### config.mk
export PLATFORM = ihp-sg13g2
export DESIGN_NAME = alu_op_sequencer_flat
export DESIGN_NICKNAME = d
export VERILOG_FILES = /design/src/rtl/alu_op_sequencer_if.sv /design/src/rtl/alu_op_sequencer.sv /design/src/flat_wrapper.sv
export SDC_FILE = /design/constraint.sdc
export NUM_CORES = 1
export LEC_CHECK = 0
export BUFFER_PORTS_ARGS = -buffer_cell sg13g2_buf_4
export CORE_ASPECT_RATIO = 0.75
export CORE_UTILIZATION = 50
export DETAILED_ROUTE_END_ITERATION = 8
export PLACE_DENSITY_LB_ADDON = 0.12
export SLEW_MARGIN = 20
export SYNTH_ARGS = -nofsm -noshare
export SYNTH_HDL_FRONTEND = slang
export SYNTH_SLANG_ARGS = --single-unit
### constraint.sdc
create_clock -name clk -period 1.3 [get_ports clk]
set_clock_uncertainty 0.2 [all_clocks]
set_input_delay 0.065 -clock clk [delete_from_list [all_inputs] [get_ports clk]]
set_output_delay 0.065 -clock clk [all_outputs]
set_load 0.02 [all_outputs]
### src/rtl/alu_op_sequencer_if.sv
// ----------------------------------------------------------------------------
// alu_op_sequencer_if
// Host-side command/response bundle for alu_op_sequencer.
//   master : host / test driver (drives the command, observes the response)
//   slave  : the sequencer
// Command : cmd_valid/cmd_ready handshake plus the operation fields
//           (load, comm, mode, cin, use_carry, bsel, wb, ra, rb, rd, imm).
// Response: rsp_valid pulse, rsp_result, carry_flag, zero_flag.
// DATA_WIDTH / NUM_REGS must match the parameters of the connected sequencer.
// ----------------------------------------------------------------------------
interface alu_op_sequencer_if #(
    parameter int DATA_WIDTH = 16,
    parameter int NUM_REGS   = 8
);
    localparam int ADDR_WIDTH = $clog2(NUM_REGS);

    logic                  cmd_valid;
    logic                  cmd_ready;
    logic                  cmd_load;
    logic [3:0]            cmd_comm;
    logic                  cmd_mode;
    logic                  cmd_cin;
    logic                  cmd_use_carry;
    logic                  cmd_bsel;
    logic                  cmd_wb;
    logic [ADDR_WIDTH-1:0] cmd_ra;
    logic [ADDR_WIDTH-1:0] cmd_rb;
    logic [ADDR_WIDTH-1:0] cmd_rd;
    logic [DATA_WIDTH-1:0] cmd_imm;

    logic                  rsp_valid;
    logic [DATA_WIDTH-1:0] rsp_result;
    logic                  carry_flag;
    logic                  zero_flag;

    modport master (
        output cmd_valid, cmd_load, cmd_comm, cmd_mode, cmd_cin, cmd_use_carry,
               cmd_bsel, cmd_wb, cmd_ra, cmd_rb, cmd_rd, cmd_imm,
        input  cmd_ready, rsp_valid, rsp_result, carry_flag, zero_flag
    );

    modport slave (
        input  cmd_valid, cmd_load, cmd_comm, cmd_mode, cmd_cin, cmd_use_carry,
               cmd_bsel, cmd_wb, cmd_ra, cmd_rb, cmd_rd, cmd_imm,
        output cmd_ready, rsp_valid, rsp_result, carry_flag, zero_flag
    );
endinterface

### src/rtl/alu_op_sequencer.sv
// ----------------------------------------------------------------------------
// alu_op_sequencer
// Command-driven controller for cpu_top (register file + 74181 ALU datapath).
// One command per handshake, sequenced IDLE -> EXEC -> WB (LOAD: IDLE -> WB).
//
// Ports
//   clk, reset_n        clock; synchronous active-low reset
//   host (slave)        command handshake + response (alu_op_sequencer_if)
//   reg_write_enable,
//   reg_read_addr1/2,
//   reg_write_addr,
//   reg_write_data      register file controls to cpu_top
//   alu_comm, alu_mode,
//   alu_cin,
//   b_source_sel,
//   alu_b_imm           ALU controls to cpu_top
//   alu_result,
//   alu_cout            ALU outputs from cpu_top (combinational)
//
// Build option
//   SEQ_CARRY_CHAIN_EN  when defined, cmd_use_carry selects the stored
//                       carry flag as alu_cin (multi-word add chaining);
//                       otherwise alu_cin is always cmd_cin.
// ----------------------------------------------------------------------------
module alu_op_sequencer #(
    parameter  int DATA_WIDTH = 16,
    parameter  int NUM_REGS   = 8,
    localparam int ADDR_WIDTH = $clog2(NUM_REGS)
) (
    input  logic                  clk,
    input  logic                  reset_n,
    alu_op_sequencer_if.slave     host,
    output logic                  reg_write_enable,
    output logic [ADDR_WIDTH-1:0] reg_read_addr1,
    output logic [ADDR_WIDTH-1:0] reg_read_addr2,
    output logic [ADDR_WIDTH-1:0] reg_write_addr,
    output logic [DATA_WIDTH-1:0] reg_write_data,
    output logic [3:0]            alu_comm,
    output logic                  alu_mode,
    output logic                  alu_cin,
    output logic                  b_source_sel,
    output logic [DATA_WIDTH-1:0] alu_b_imm,
    input  logic [DATA_WIDTH-1:0] alu_result,
    input  logic                  alu_cout
);

    typedef enum logic [1:0] {IDLE, EXEC, WB} state_t;

    // cin holds the effective carry-in, resolved at acceptance so it stays
    // stable through WB even though carry_flag updates at the EXEC edge.
    typedef struct packed {
        logic                  load;
        logic [3:0]            comm;
        logic                  mode;
        logic                  cin;
        logic                  bsel;
        logic                  wb;
        logic [ADDR_WIDTH-1:0] ra;
        logic [ADDR_WIDTH-1:0] rb;
        logic [ADDR_WIDTH-1:0] rd;
        logic [DATA_WIDTH-1:0] imm;
    } cmd_t;

    state_t                state_q, state_d;
    cmd_t                  cmd_q, cmd_d;
    logic [DATA_WIDTH-1:0] result_q, result_d;
    logic                  carry_q, carry_d;
    logic                  zero_q, zero_d;
    logic                  sel_cin;
    logic                  alu_on;

`ifdef SEQ_CARRY_CHAIN_EN
    assign sel_cin = host.cmd_use_carry ? carry_q : host.cmd_cin;
`else
    logic unused_use_carry;
    assign unused_use_carry = host.cmd_use_carry;
    assign sel_cin          = host.cmd_cin;
`endif

    // ALU controls are live in EXEC and held through WB; a LOAD never uses them.
    assign alu_on = (state_q == EXEC) || (state_q == WB && !cmd_q.load);

    always_comb begin
        state_d          = state_q;
        cmd_d            = cmd_q;
        result_d         = result_q;
        carry_d          = carry_q;
        zero_d           = zero_q;
        host.cmd_ready   = 1'b0;
        host.rsp_valid   = 1'b0;
        reg_write_enable = 1'b0;
        reg_write_addr   = '0;
        reg_write_data   = '0;
        reg_read_addr1   = '0;
        reg_read_addr2   = '0;
        alu_comm         = '0;
        alu_mode         = 1'b0;
        alu_cin          = 1'b0;
        b_source_sel     = 1'b0;
        alu_b_imm        = '0;

        if (alu_on) begin
            reg_read_addr1 = cmd_q.ra;
            reg_read_addr2 = cmd_q.rb;
            alu_comm       = cmd_q.comm;
            alu_mode       = cmd_q.mode;
            alu_cin        = cmd_q.cin;
            b_source_sel   = cmd_q.bsel;
            alu_b_imm      = cmd_q.imm;
        end

        case (state_q)
            IDLE: begin
                // Held low while reset is asserted so nothing is offered
                // until the first cycle after release.
                host.cmd_ready = reset_n;
                if (host.cmd_valid && reset_n) begin
                    cmd_d.load = host.cmd_load;
                    cmd_d.comm = host.cmd_comm;
                    cmd_d.mode = host.cmd_mode;
                    cmd_d.cin  = sel_cin;
                    cmd_d.bsel = host.cmd_bsel;
                    cmd_d.wb   = host.cmd_wb;
                    cmd_d.ra   = host.cmd_ra;
                    cmd_d.rb   = host.cmd_rb;
                    cmd_d.rd   = host.cmd_rd;
                    cmd_d.imm  = host.cmd_imm;
                    if (host.cmd_load) begin
                        // LOAD result is known now; carry flag is left alone.
                        result_d = host.cmd_imm;
                        zero_d   = (host.cmd_imm == '0);
                        state_d  = WB;
                    end else begin
                        state_d  = EXEC;
                    end
                end
            end
            EXEC: begin
                result_d = alu_result;
                carry_d  = alu_cout;
                zero_d   = (alu_result == '0);
                state_d  = WB;
            end
            WB: begin
                // Gated by reset_n so a reset landing on WB drops the write.
                reg_write_enable = (cmd_q.wb || cmd_q.load) && reset_n;
                reg_write_addr   = cmd_q.rd;
                reg_write_data   = result_q;
                host.rsp_valid   = reset_n;
                state_d          = IDLE;
            end
            default: state_d = IDLE;
        endcase
    end

    always_ff @(posedge clk) begin
        if (!reset_n) begin
            state_q  <= IDLE;
            cmd_q    <= '0;
            result_q <= '0;
            carry_q  <= 1'b0;
            zero_q   <= 1'b0;
        end else begin
            state_q  <= state_d;
            cmd_q    <= cmd_d;
            result_q <= result_d;
            carry_q  <= carry_d;
            zero_q   <= zero_d;
        end
    end

    assign host.rsp_result = result_q;
    assign host.carry_flag = carry_q;
    assign host.zero_flag  = zero_q;

endmodule
### src/flat_wrapper.sv
// flat-port wrapper written by rule: the top's interface ports become plain ports
module alu_op_sequencer_flat 
#(
    parameter  int DATA_WIDTH = 16,
    parameter  int NUM_REGS   = 8,
    localparam int ADDR_WIDTH = $clog2(NUM_REGS)
)
  (clk, reset_n, reg_write_enable, reg_read_addr1, reg_read_addr2, reg_write_addr, reg_write_data, alu_comm, alu_mode, alu_cin, b_source_sel, alu_b_imm, alu_result, alu_cout, host_cmd_valid, host_cmd_load, host_cmd_comm, host_cmd_mode, host_cmd_cin, host_cmd_use_carry, host_cmd_bsel, host_cmd_wb, host_cmd_ra, host_cmd_rb, host_cmd_rd, host_cmd_imm, host_cmd_ready, host_rsp_valid, host_rsp_result, host_carry_flag, host_zero_flag);
  alu_op_sequencer_if #(.DATA_WIDTH(DATA_WIDTH), .NUM_REGS(NUM_REGS)) host_i ();
  input  logic clk;
  input  logic reset_n;
  output logic reg_write_enable;
  output logic [ADDR_WIDTH-1:0] reg_read_addr1;
  output logic [ADDR_WIDTH-1:0] reg_read_addr2;
  output logic [ADDR_WIDTH-1:0] reg_write_addr;
  output logic [DATA_WIDTH-1:0] reg_write_data;
  output logic [3:0] alu_comm;
  output logic alu_mode;
  output logic alu_cin;
  output logic b_source_sel;
  output logic [DATA_WIDTH-1:0] alu_b_imm;
  input  logic [DATA_WIDTH-1:0] alu_result;
  input  logic alu_cout;
  input wire logic [$bits(host_i.cmd_valid)-1:0] host_cmd_valid;
  input wire logic [$bits(host_i.cmd_load)-1:0] host_cmd_load;
  input wire logic [$bits(host_i.cmd_comm)-1:0] host_cmd_comm;
  input wire logic [$bits(host_i.cmd_mode)-1:0] host_cmd_mode;
  input wire logic [$bits(host_i.cmd_cin)-1:0] host_cmd_cin;
  input wire logic [$bits(host_i.cmd_use_carry)-1:0] host_cmd_use_carry;
  input wire logic [$bits(host_i.cmd_bsel)-1:0] host_cmd_bsel;
  input wire logic [$bits(host_i.cmd_wb)-1:0] host_cmd_wb;
  input wire logic [$bits(host_i.cmd_ra)-1:0] host_cmd_ra;
  input wire logic [$bits(host_i.cmd_rb)-1:0] host_cmd_rb;
  input wire logic [$bits(host_i.cmd_rd)-1:0] host_cmd_rd;
  input wire logic [$bits(host_i.cmd_imm)-1:0] host_cmd_imm;
  output wire logic [$bits(host_i.cmd_ready)-1:0] host_cmd_ready;
  output wire logic [$bits(host_i.rsp_valid)-1:0] host_rsp_valid;
  output wire logic [$bits(host_i.rsp_result)-1:0] host_rsp_result;
  output wire logic [$bits(host_i.carry_flag)-1:0] host_carry_flag;
  output wire logic [$bits(host_i.zero_flag)-1:0] host_zero_flag;
  assign host_i.cmd_valid = host_cmd_valid;
  assign host_i.cmd_load = host_cmd_load;
  assign host_i.cmd_comm = host_cmd_comm;
  assign host_i.cmd_mode = host_cmd_mode;
  assign host_i.cmd_cin = host_cmd_cin;
  assign host_i.cmd_use_carry = host_cmd_use_carry;
  assign host_i.cmd_bsel = host_cmd_bsel;
  assign host_i.cmd_wb = host_cmd_wb;
  assign host_i.cmd_ra = host_cmd_ra;
  assign host_i.cmd_rb = host_cmd_rb;
  assign host_i.cmd_rd = host_cmd_rd;
  assign host_i.cmd_imm = host_cmd_imm;
  assign host_cmd_ready = host_i.cmd_ready;
  assign host_rsp_valid = host_i.rsp_valid;
  assign host_rsp_result = host_i.rsp_result;
  assign host_carry_flag = host_i.carry_flag;
  assign host_zero_flag = host_i.zero_flag;
  alu_op_sequencer #(.DATA_WIDTH(DATA_WIDTH), .NUM_REGS(NUM_REGS)) u_core (.clk(clk), .reset_n(reset_n), .host(host_i), .reg_write_enable(reg_write_enable), .reg_read_addr1(reg_read_addr1), .reg_read_addr2(reg_read_addr2), .reg_write_addr(reg_write_addr), .reg_write_data(reg_write_data), .alu_comm(alu_comm), .alu_mode(alu_mode), .alu_cin(alu_cin), .b_source_sel(b_source_sel), .alu_b_imm(alu_b_imm), .alu_result(alu_result), .alu_cout(alu_cout));
endmodule
; ---- Yosys cells after proc, flatten, opt, wreduce, memory -nomap -nowiden
; Index checks and enable logic that the tools add are counted.
[totals]
regBits = 54
inputBits = 55
out_inout_bits = 69
wordCells = 51
[op_classes]
eq_ne = 4
mux = 21
n_reduce_logical = 12
[op_table]
columns = op, count
row1 = 2-to-1 mux 16 bit, 4
row2 = logical NOT 16 bit, 2
row3 = case mux 16 bit (2 select lines), 1
row4 = 2-to-1 mux 3 bit, 3
row5 = 2-to-1 mux 1 bit, 8
row6 = 2-to-1 mux 2 bit, 2
row7 = 2-to-1 mux 4 bit, 1
row8 = case mux 2 bit (2 select lines), 1
row9 = logical AND 1 bit, 3
row10 = AND reduction 3 bit, 1
row11 = equality test 2 x 1 -> 1 bit (second input constant), 1
row12 = equality test 2 bit (second input constant), 1
row13 = logical NOT 2 bit, 1
row14 = logical OR 1 bit, 2
row15 = inequality test 2 x 1 -> 1 bit (second input constant), 1
row16 = inequality test 2 bit (second input constant), 1
row17 = case mux 1 bit (2 select lines), 1
row18 = AND reduction 2 bit, 1
row19 = nonzero test 2 bit, 1
row20 = logical NOT 1 bit, 1

; ---- Depth between registers and ports, before layout
; Gate-level depths: netlist of the first run.
[depth]
ltp_word = 4
ltp_mapped = 6
ltp_nobuf = 4

; ---- Worst setup path before layout of the first run
; OpenSTA, ideal clock, no wires.
[synth_path]
path_kind = reg2out
start = register u_core.state_q[1]
end = output port alu_b_imm[0]
t_arrival_ps = 912
required_ps = 1035
setup_slack_ps = 123
path_stages_with_launch = 6
path_buffers = 2
path_cell_list = dfrbpq_1 nor2b_1 a21o_1 buf_1 buf_1 and2_1
[synth_via]
elab_chain_len = 4
elab_cells_between_ends = 5
classes_between = eq/ne (2) / mux (1) / reduce/logical (2)
[synth_lines]
columns = element, line_no
row1 = start: declaration, alu_op_sequencer.sv:64  ; state_t state_q, state_d;
row2 = start signal: assignment, alu_op_sequencer.sv:164  ; state_q <= state_d;
row3 = equality test 2 bit, alu_op_sequencer.sv:81  ; assign alu_on = (state_q == EXEC) || (state_q == WB && !cmd_q.load);
row4 = logical AND 1 bit, alu_op_sequencer.sv:81
row5 = logical OR 1 bit (*), alu_op_sequencer.sv:81
row6 = 2-to-1 mux 16 bit (*), alu_op_sequencer.sv:102  ; if (alu_on) begin
row7 = end: declaration, flat_wrapper.sv:21  ; output logic [DATA_WIDTH-1:0] alu_b_imm;
; Mark *: on every way between the ends. The rest lies on a longest branch, timed or not.

; ---- Final worst setup path of the first run
[layout_path]
start = register u_core.state_q[0]
end = register u_core.result_q[14], in the netlist u_core.host.rsp_result[14]
[layout_via]
elab_chain_len = 3
elab_cells_between_ends = 7
classes_between = eq/ne (3) / mux (1) / reduce/logical (3)
[layout_lines]
columns = element, line_no
row1 = equality test 2 x 1 -> 1 bit / logical NOT 2 bit (equally long branches), alu_op_sequencer.sv:112  ; case (state_q)
row2 = "nonzero test 2 bit (no source line), or another cell as far along", --
row3 = AND reduction 3 bit (no source line), --
row4 = end signal: assignment, alu_op_sequencer.sv:166  ; result_q <= result_d;
row5 = end: declaration, alu_op_sequencer.sv:66  ; logic [DATA_WIDTH-1:0] result_q, result_d;
; Parallel ways exist; a longest one is shown, timed or not.
; A chain may end at the register's enable or synchronous reset.

==> metrics.md, run 1 <==
| Metric | Value |
|---|---|
| Simple-Gate Fraction of Synth Area | 0.2918 |
| Final HPWL DP | 10.56 mm |
| Power Dens Cells | 405.1 nW/um^2 |
| Cell mode on critical path | buf_1 |
| Post-synthesis instance area | 5142 um^2 |
| Crit-path cells | buf_1 -> buf_1 -> inv_1 -> a21oi_1 -> buf_1 -> nand2b_1 -> a21oi_1 |
| Die Y | 122.8 um |
| Static Leak | 0.1624 uW |
| Ant diodes | 0 |
| Htree depth | 3 |
| Total CTS buffers | 9 |
| Register area share after synthesis | 0.5145 |
| Hold Vio Cnt, Final | 0 |
| Critical Path RT | 1.22 ns |
| Initial Util | 0.5301 |
| Global Route Usage Sum | 0.1148 |
| Worst slew margin | 0.8793 |
| First-pass GRT wire length | 24.16 mm |
| Storage cell area | 2649 um^2 |
| DP Area | 7450 um^2 |
| Final ANT Viol Nets | 0 |
| Avg Cell Area, Syn | 15.82 um^2 |
| Critical path's slowest cell | dfrbpq_2 |
| CTS tree | done |
| Worst r2r dst | u_core.host.rsp_result[14]$_SDFFE_PN0P_ |
| Final setup violating endpoints | 95 |
| Worst-path fanout max | 6 |
| Hold endpoint | u_core.host.rsp_result[3]$_SDFFE_PN0P_ |
| Fmax | 659.1 MHz |
| R2R setup slack | -0.22 ns |
| Min-delay src | host_cmd_valid |
| Share of layout cells above drive strength 1 | 0.3227 |
| FF+latch count, synth | 54 |
| Core area | 9700 um^2 |
| Top Ports | 124 |
| CP endpoint kind | register |
| Fill count | 137 |
| Max-cap violations | 0 |
| Worst-Margin Slew | 0.3027 ns |
| Multi-input logic area | 2408 um^2 |
| Setup TNS | -11.28 ns |
| Total gr overflow | 0 |
| FP Rows | 22 |
| Final Cell Area | 9315 um^2 |
| Reg-to-Reg Start | u_core.state_q[0]$_SDFFE_PN0P_ |
| Worst min-delay path class | primary input to register |
| Slew Limit Fails | 0 |
| TritonRoute pass-1 iters | 5 |
| Mux cell area share after synthesis | 0.05646 |
| Die Wd | 152.1 um |
| CP peak stage delay | 0.24 ns |
| Max-fanout violation count | 0 |
| First DRT Iteration DRCs | 340 |
| Failing checks | negative setup slack |
| Antenna violations before repair | 0 |
| YS warnings | 1 |
| Period minus WS final | 1.517 ns |
| Largest net degree at the start of global routing | 9 |
| Tapcells | 0 |
| RSZ-0062 raised after global routing | true |
| Kind of start point of the critical path | register |
| Wire per inst | 36.39 um |
| Vias in the first global route | 3,305 |
| Outcome | finished, violations left |
| Post-route DRC | 0 |
| Worst skew pair latency | 0.25 ns |
| Hold path depth | 5 |
| R2r worst-path depth | 7 |
| Critical path launch point | u_core.state_q[0]$_SDFFE_PN0P_ |
| CTS root buf | buf_4 |
| Via count | 3,786 |
| Post-Route WL | 21.65 mm |
| Synth Instances | 325 |
| Final WS setup | -0.2173 ns |
| Synth unique cells | 20 |
| Longest Clk Path Bufs | 2 |
| GPL Wtd Cong | 0.5590 |
| VDD IR max | 0.005473 V |
| Crit Path Category | register to register |
| Port bufs | 122 |
| Hold WS | 0.05995 ns |
| Total clock sinks | 54 |
| Most frequent cells in the layout | buf_4 (109), tiehi (54), dlygate4sd3_1 (52), dfrbpq_1 (52), nand2b_1 (50) |
| Fin crit share | 1.167 |
| Largest family of logic cells by synthesized area | simple AND/OR/NAND/NOR gates |
| Compound-Gate Fraction of Synth Area | 0.09985 |
| Nets | 650 |
| Synth-to-Final Area Change | 81.16% |
| Die ar. | 18,680 um^2 |
| CTS clk-pin slew, worst paths | 0.06 ns |
| Commonest non-fill, non-tap cell in the layout | buf_4 |
| Via/cell ratio | 6.363 |
| Post-synthesis xor/xnor area fraction | 0 |
| Crit path DAT | 1.44 ns |
[cells in the mapped netlist (all sizes together)]
master,count,area (um^2)
mux2,16,290.3
dfrbpq,54,2645
nor4,9,108.9
a22oi,1,10.85
nor3,1,9.072
and3,2,25.40
a21o,1,12.70
nand3,1,9.072
nor2,1,7.258
a21oi,53,480.8
nand2b,51,462.7
buf,22,163.3
nor2b,5,45.36
and2,51,462.7
tiehi,1,7.258
inv,4,21.77
nand2,51,370.1
o21ai,1,9.072
[critical path, delay by kind of cell (launching register included)]
kind                   cells  cell delay, ns
AOI/OAI and AO/OA          2            0.34
buffers and inverters      4            0.47
DFF                        1            0.24
and+or+nand+nor            1            0.13
[report_power, final]
group          total [uW]  internal (uW)  switching, uW
Sequential           2380           2340           43.4
Clock                 650            261            389
Combinational         743            419            323
[layout make-up]
cell class	instances	area share
flip-flops and latches	54	0.2844
tie cells	54	0.04207
clock buffers	9	0.01402
clock inverters	2	0.001169
inverters	4	0.002337
repair buffers	228	0.3975
multi-input cells	244	0.2585
[flip-flops by register name, summed over array words and instances, names as in the netlist]
signal / flops
u_core.cmd_q: 34
u_core.state_q: 2
u_core.host.carry_flag: 1
u_core.host.rsp_result: 16
u_core.host.zero_flag: 1
[cells by family (layout without fill, tap and decap cells)]
logic type,after synthesis,after routing
AO/OA/AOI/OAI,56,56
flip-flops,54,54
other,1,54
multiplexers,16,16
AND/OR/NAND/NOR,172,172
buffers and inverters,26,243
[routing by layer]
layer / share of wire / global-route usage / wire (um) / up-vias
Metal1: - / - / - / 1598
Metal2: 0.48 / 0.3080 / 10420 / 1819
Metal3: 0.37 / 0.1595 / 8111 / 357
Metal4: 0.14 / 0.01189 / 3082 / 12
Metal5: 0.0017 / 0 / 36 / -
[metrics by stage]
step	instances	power, uW	setup WS [ns]	utilization
final	595	3773	-0.2173	0.9603
after global routing	595	3857	-0.2663	0.9603
after detailed placement	515	2854	0.005878	0.7681
after CTS	585	3585	-0.06526	0.9039
after global placement	515	2838	0.09351	0.7681
after floorplan	378	2615	0.1235	-
[worst max path at each step]
stage / cells after the start / endpoint / slack [ns]
finish: 7 / u_core.host.rsp_result[14]$_SDFFE_PN0P_ / -0.22
global route: 7 / u_core.host.zero_flag$_SDFFE_PN0P_ / -0.27
CTS: 6 / alu_b_imm[14] / -0.07
detailed placement: 6 / u_core.host.rsp_result[2]$_SDFFE_PN0P_ / 0.006
global placement: 6 / u_core.host.rsp_result[0]$_SDFFE_PN0P_ / 0.09
floorplan: 5 / alu_b_imm[0] / 0.12
[timing repair]
item,4_1_cts,5_1_grt
pin swaps,4,10
setup buffers,7,10
hold buffers,52,0
setup endpoints to repair,49,97
endpoints found under the hold margin,54,0
resized for setup,32,79
No activity file was read; power rests on OpenSTA's default activity.
==> run 2: changes to the inputs <==
MAX_ROUTING_LAYER = Metal4   (was not set)
==> metrics.md, run 2 (synthesis gave the netlist of run 1 again) <==
| Metric | Value |
|---|---|
| DP Area | 7450 um^2 |
| Max-fanout violation count | 0 |
| CP endpoint kind | register |
| Final setup violating endpoints | 93 |
| Htree depth | 3 |
| Critical Path RT | 1.21 ns |
| Worst-Margin Slew | 0.3012 ns |
| Period minus WS final | 1.511 ns |
| Multi-input logic area | 2395 um^2 |
| Final HPWL DP | 10.56 mm |
| Final Cell Area | 9253 um^2 |
| Total CTS buffers | 9 |
| FP Rows | 22 |
| Via count | 3,739 |
| Tapcells | 0 |
| Fmax | 661.7 MHz |
| Die Y | 122.8 um |
| Crit Path Category | register to register |
| Combinational power share | 0.193 |
| Reg power frac | 0.632 |
| Static Leak | 0.1610 uW |
| TritonRoute pass-1 iters | 5 |
| Ant diodes | 0 |
| Hold Vio Cnt, Final | 0 |
| Worst skew pair latency | 0.25 ns |
| CTS tree | done |
| Total gr overflow | 0 |
| Int Pwr | 3009 uW |
| Final ANT Viol Nets | 0 |
| Wire per inst | 35.43 um |
| Kind of start point of the critical path | register |
| Vias in the first global route | 3,319 |
| Slew Limit Fails | 0 |
| Total clock sinks | 54 |
| Die ar. | 18,680 um^2 |
| Clock network fraction of total power | 0.175 |
| Via/cell ratio | 6.295 |
| Crit path DAT | 1.43 ns |
| Most frequent cells in the layout | buf_4 (108), tiehi (54), dlygate4sd3_1 (52), dfrbpq_1 (52), nand2b_1 (50) |
| Core area | 9700 um^2 |
| RSZ-0062 raised after global routing | true |
| Biggest register | u_core.cmd_q |
| Fin crit share | 1.163 |
| Longest Clk Path Bufs | 2 |
| Sw Ratio | 0.2012 |
| First DRT Iteration DRCs | 401 |
| Placed cells | 515 |
| Initial Util | 0.5301 |
| VDD IR max | 0.004116 V |
| GPL Wtd Cong | 0.6983 |
| Commonest non-fill, non-tap cell in the layout | buf_4 |
| Die Wd | 152.1 um |
| Port bufs | 122 |
| Antenna violations before repair | 0 |
| Share of layout cells above drive strength 1 | 0.3182 |
| Switch Pwr | 758.0 uW |
| Power Dens Cells | 407.1 nW/um^2 |
| Nets | 649 |
| Storage cell area | 2649 um^2 |
| Top Ports | 124 |
| Fill count | 161 |
| CTS root buf | buf_4 |
| Outcome | finished, violations left |
| Failing checks | negative setup slack |
| CTS clk-pin slew, worst paths | 0.06 ns |
| Final WS setup | -0.2113 ns |
| Final Non-Filler Cells | 594 |
| First-pass GRT wire length | 24.24 mm |
| Global Route Usage Sum | 0.1598 |
| Post-Route WL | 21.04 mm |
| Worst-path fanout max | 7 |
| Post-route DRC | 0 |
| Max FFs per register | 34 |
| Worst min-delay path class | primary input to register |
| Synth-to-Final Area Change | 79.96% |
| Worst slew margin | 0.8799 |
| Max-cap violations | 0 |
| Largest net degree at the start of global routing | 9 |
run 2: cell types whose count changed in the layout (fill, tap and decap cells not counted), sizes merged:
cell / delta
buf: -1
run 2: final timing paths:
check / startpoint / endpoint / slack [ns] / cells past startpoint
hold reg to reg: u_core.cmd_q[17]$_SDFFE_PN0P_ / u_core.cmd_q[17]$_SDFFE_PN0P_ / 0.12 / 2
hold / removal: host_cmd_valid / u_core.cmd_q[3]$_SDFFE_PN0P_ / 0.05 / 6
setup / recovery: u_core.state_q[0]$_SDFFE_PN0P_ / u_core.host.rsp_result[1]$_SDFFE_PN0P_ / -0.21 / 7
setup reg to reg: u_core.state_q[0]$_SDFFE_PN0P_ / u_core.host.rsp_result[1]$_SDFFE_PN0P_ / -0.21 / 7
run 2: power by group through the flow:
stage	clock [uW]	sequential (uW)	combinational [uW]
after floorplan	0	2410	206
after global placement	0	2400	439
after detailed placement	0	2400	451
after CTS	626	2370	587
after global routing	710	2380	761
final	660	2380	726
run 2: per-layer routing:
layer   GRT usage  vias to the layer above  part of all wire  routed length (um)
Metal1          -                     1595                 -                   -
Metal2     0.3083                     1815              0.50               10480
Metal3     0.1597                      329              0.38                8047
Metal4    0.01141                        0              0.12                2521
Metal5          -                        -                 0                   0
run 2: what timing repair did:
| action | CTS | global route |
|---|---|---|
| hold buffers | 52 | 0 |
| resized for setup | 32 | 73 |
| cloned | 0 | 0 |
| hold endpoints to repair | 54 | 0 |
| setup endpoints to repair | 49 | 97 |
| setup buffers | 7 | 9 |
| pin swaps | 4 | 5 |
run 2: through the flow:
stage	power (uW)	hold WS [ns]	util	setup WS (ns)	TNS, ns
floorplan	2615	-0.08222	-	0.1235	0
global placement	2838	0.001364	0.7681	0.09351	0
detailed placement	2854	0.001997	0.7681	0.005878	0
CTS	3585	0.006780	0.9039	-0.06526	-1.732
global route	3854	0.04935	0.9540	-0.2973	-14.81
finish	3767	0.05007	0.9540	-0.2113	-9.112
run 2: layout make-up:
| type | count | share of cell area |
|---|---|---|
| clock buffers | 9 | 0.01412 |
| clock inverters | 2 | 0.001176 |
| inverters | 4 | 0.002353 |
| multi-input cells | 244 | 0.2588 |
| flip-flops and latches | 54 | 0.2863 |
| tie cells | 54 | 0.04235 |
| repair buffers | 227 | 0.3949 |
run 2: worst max-delay path: stages, from the launching register on:
cell      delay (ns)
dfrbpq_2        0.23
buf_1           0.09
buf_1           0.09
inv_1           0.06
a21oi_1         0.26
buf_1           0.23
nand2_1         0.11
a21oi_1         0.11
==> run 3: changes to the inputs <==
CORE_UTILIZATION = 35   (was 50)
==> metrics.md, run 3 (synthesis gave the netlist of run 1 again) <==
| Metric | Value |
|---|---|
| Total CTS buffers | 9 |
| Max FFs per register | 34 |
| Fin crit share | 0.9859 |
| Switch Pwr | 670.4 uW |
| Storage cell area | 2649 um^2 |
| CTS tree | done |
| Clock network fraction of total power | 0.236 |
| GPL Wtd Cong | 0.6479 |
| R2r worst-path depth | 6 |
| Total gr overflow | 0 |
| Period minus WS final | 1.282 ns |
| Longest Clk Path Bufs | 2 |
| Hold endpoint | u_core.host.rsp_result[1]$_SDFFE_PN0P_ |
| Final ANT Viol Nets | 0 |
| Reg power frac | 0.612 |
| Final HPWL DP | 10.77 mm |
| Post-route DRC | 0 |
| First DRT Iteration DRCs | 209 |
| Hold WS | 0.001050 ns |
| Via/cell ratio | 4.986 |
| Die Y | 140.0 um |
| CTS root buf | buf_8 |
| Final setup violating endpoints | 0 |
| Combinational power share | 0.152 |
| Port bufs | 122 |
| Nets | 635 |
| Most frequent cells in the layout | buf_4 (97), tiehi (54), a21oi_1 (53) |
| Metal3 wire length | 5.890 mm |
| Sw Ratio | 0.1722 |
| Via count | 2,892 |
| Static Leak | 0.4243 uW |
| Top Ports | 124 |
| VDD IR max | 0.007332 V |
| Multi-input logic area | 2326 um^2 |
| Crit path DAT | 1.02 ns |
| Fmax | 780.2 MHz |
| Metal4 WL post-DR | 257 um |
| Worst-Margin Slew | 0.2234 ns |
| Ant diodes | 0 |
| Antenna violations before repair | 0 |
| R2R setup slack | 0.05 ns |
| Worst r2r dst | u_core.host.rsp_result[13]$_SDFFE_PN0P_ |
| CTS clk-pin slew, worst paths | 0.03 ns |
| Biggest register | u_core.cmd_q |
| Slew Limit Fails | 0 |
| Power Dens Cells | 437.1 nW/um^2 |
| Htree depth | 3 |
| Post-Route WL | 13.75 mm |
| TritonRoute pass-1 iters | 4 |
| RSZ-0062 raised after global routing | true |
| First-pass GRT wire length | 21.36 mm |
| Fill count | 723 |
| Largest net degree at the start of global routing | 9 |
| Min-delay src | alu_result[1] |
| Tapcells | 0 |
| Synth-to-Final Area Change | 73.18% |
| FP Rows | 27 |
| Worst-path fanout max | 8 |
| Reg-to-Reg Start | u_core.state_q[0]$_SDFFE_PN0P_ |
| Commonest non-fill, non-tap cell in the layout | buf_4 |
| Worst min-delay path class | primary input to register |
| Kind of start point of the critical path | register |
| Die Wd | 175.0 um |
| Vias in the first global route | 3,186 |
| Critical Path RT | 1.03 ns |
| Global Route Usage Sum | 0.1070 |
| Max-cap violations | 0 |
| Max-fanout violation count | 0 |
| Wire per inst | 23.70 um |
| Finished Core Util | 0.6247 |
| Crit Path Category | register to output port |
| Int Pwr | 3222 uW |
| Metal2 WL | 7.598 mm |
| Hold Vio Cnt, Final | 0 |
| Core area | 14,260 um^2 |
| Die ar. | 24,490 um^2 |
| Worst slew margin | 0.9109 |
| Worst skew pair latency | 0.18 ns |
| Share of layout cells above drive strength 1 | 0.2810 |
| Hold path depth | 4 |
| CP endpoint kind | output port |
| Total clock sinks | 54 |
| Initial Util | 0.3607 |
| Outcome | completed |
[run 3: cell count changes in the layout (fill, tap and decap cells not counted), moves of 5 or more]
| cell | change |
|---|---|
| dlygate4sd3_1 | -5 |
| a21oi_2 | -8 |
| buf_4 | -11 |
| nand2_1 | +6 |
| nand2_2 | -6 |
| a21oi_1 | +8 |
[run 3: metrics by stage]
stage	TNS, ns	total power [uW]	std cells	setup WS (ns)	area (um^2)
6_report	0	3893	580	0.01828	8905
3_5_place_dp	0	2862	519	0.01077	7515
3_3_place_gp	0	2853	518	0.05710	7508
2_1_floorplan	0	2615	378	0.1235	5527
4_1_cts	0	3888	578	0.0005684	8535
5_1_grt	-1.202	4035	580	-0.06325	8905
[run 3: worst max-delay path by stage]
stage                                        start                                 endpoint  slack, ns  cells past startpoint
floorplan           u_core.state_q[1]$_SDFFE_PN0P_                             alu_b_imm[0]       0.12                      5
global placement                           reset_n             u_core.cmd_q[9]$_SDFFE_PN0P_       0.06                      6
CTS                 u_core.state_q[1]$_SDFFE_PN0P_                             alu_b_imm[4]     0.0006                      5
finish              u_core.state_q[1]$_SDFFE_PN0P_                        reg_read_addr2[0]       0.02                      5
global route        u_core.state_q[0]$_SDFFE_PN0P_  u_core.host.rsp_result[13]$_SDFFE_PN0P_      -0.06                      6
detailed placement  u_core.state_q[0]$_SDFFE_PN0P_  u_core.host.rsp_result[13]$_SDFFE_PN0P_       0.01                      6
[run 3: area by class of cell]
class                   count  share of cell area
repair buffers            213              0.3698
flip-flops and latches     54              0.2975
multi-input cells         244              0.2612
tie cells                  54             0.04401
clock buffers               9             0.02384
inverters                   4            0.002445
clock inverters             2            0.001222
[run 3: power by group through the flow]
stage	clock [uW]	sequential [uW]	combinational [uW]
2_1_floorplan	0	2410	206
3_3_place_gp	0	2400	452
3_5_place_dp	0	2400	459
4_1_cts	951	2380	555
5_1_grt	1010	2390	640
6_report	920	2380	591
[run 3: critical path, stage by stage, from the launching register on]
cell	delay, ns
dfrbpq_2	0.21
nor2b_2	0.12
a21o_2	0.19
buf_8	0.12
and2_1	0.11
buf_8	0.08
[run 3: timing repair]
item,CTS,global route
endpoints found under the hold margin,48,0
setup endpoints to repair,43,51
gates resized for setup,10,48
setup buffers,1,2
pin swaps,1,7
cloned,0,0
hold buffers,47,0
[run 3: per-layer routing]
metal	track usage	part of all wire
Metal5	-	0
Metal4	0	0.019
Metal3	0.1207	0.43
Metal2	0.1958	0.55
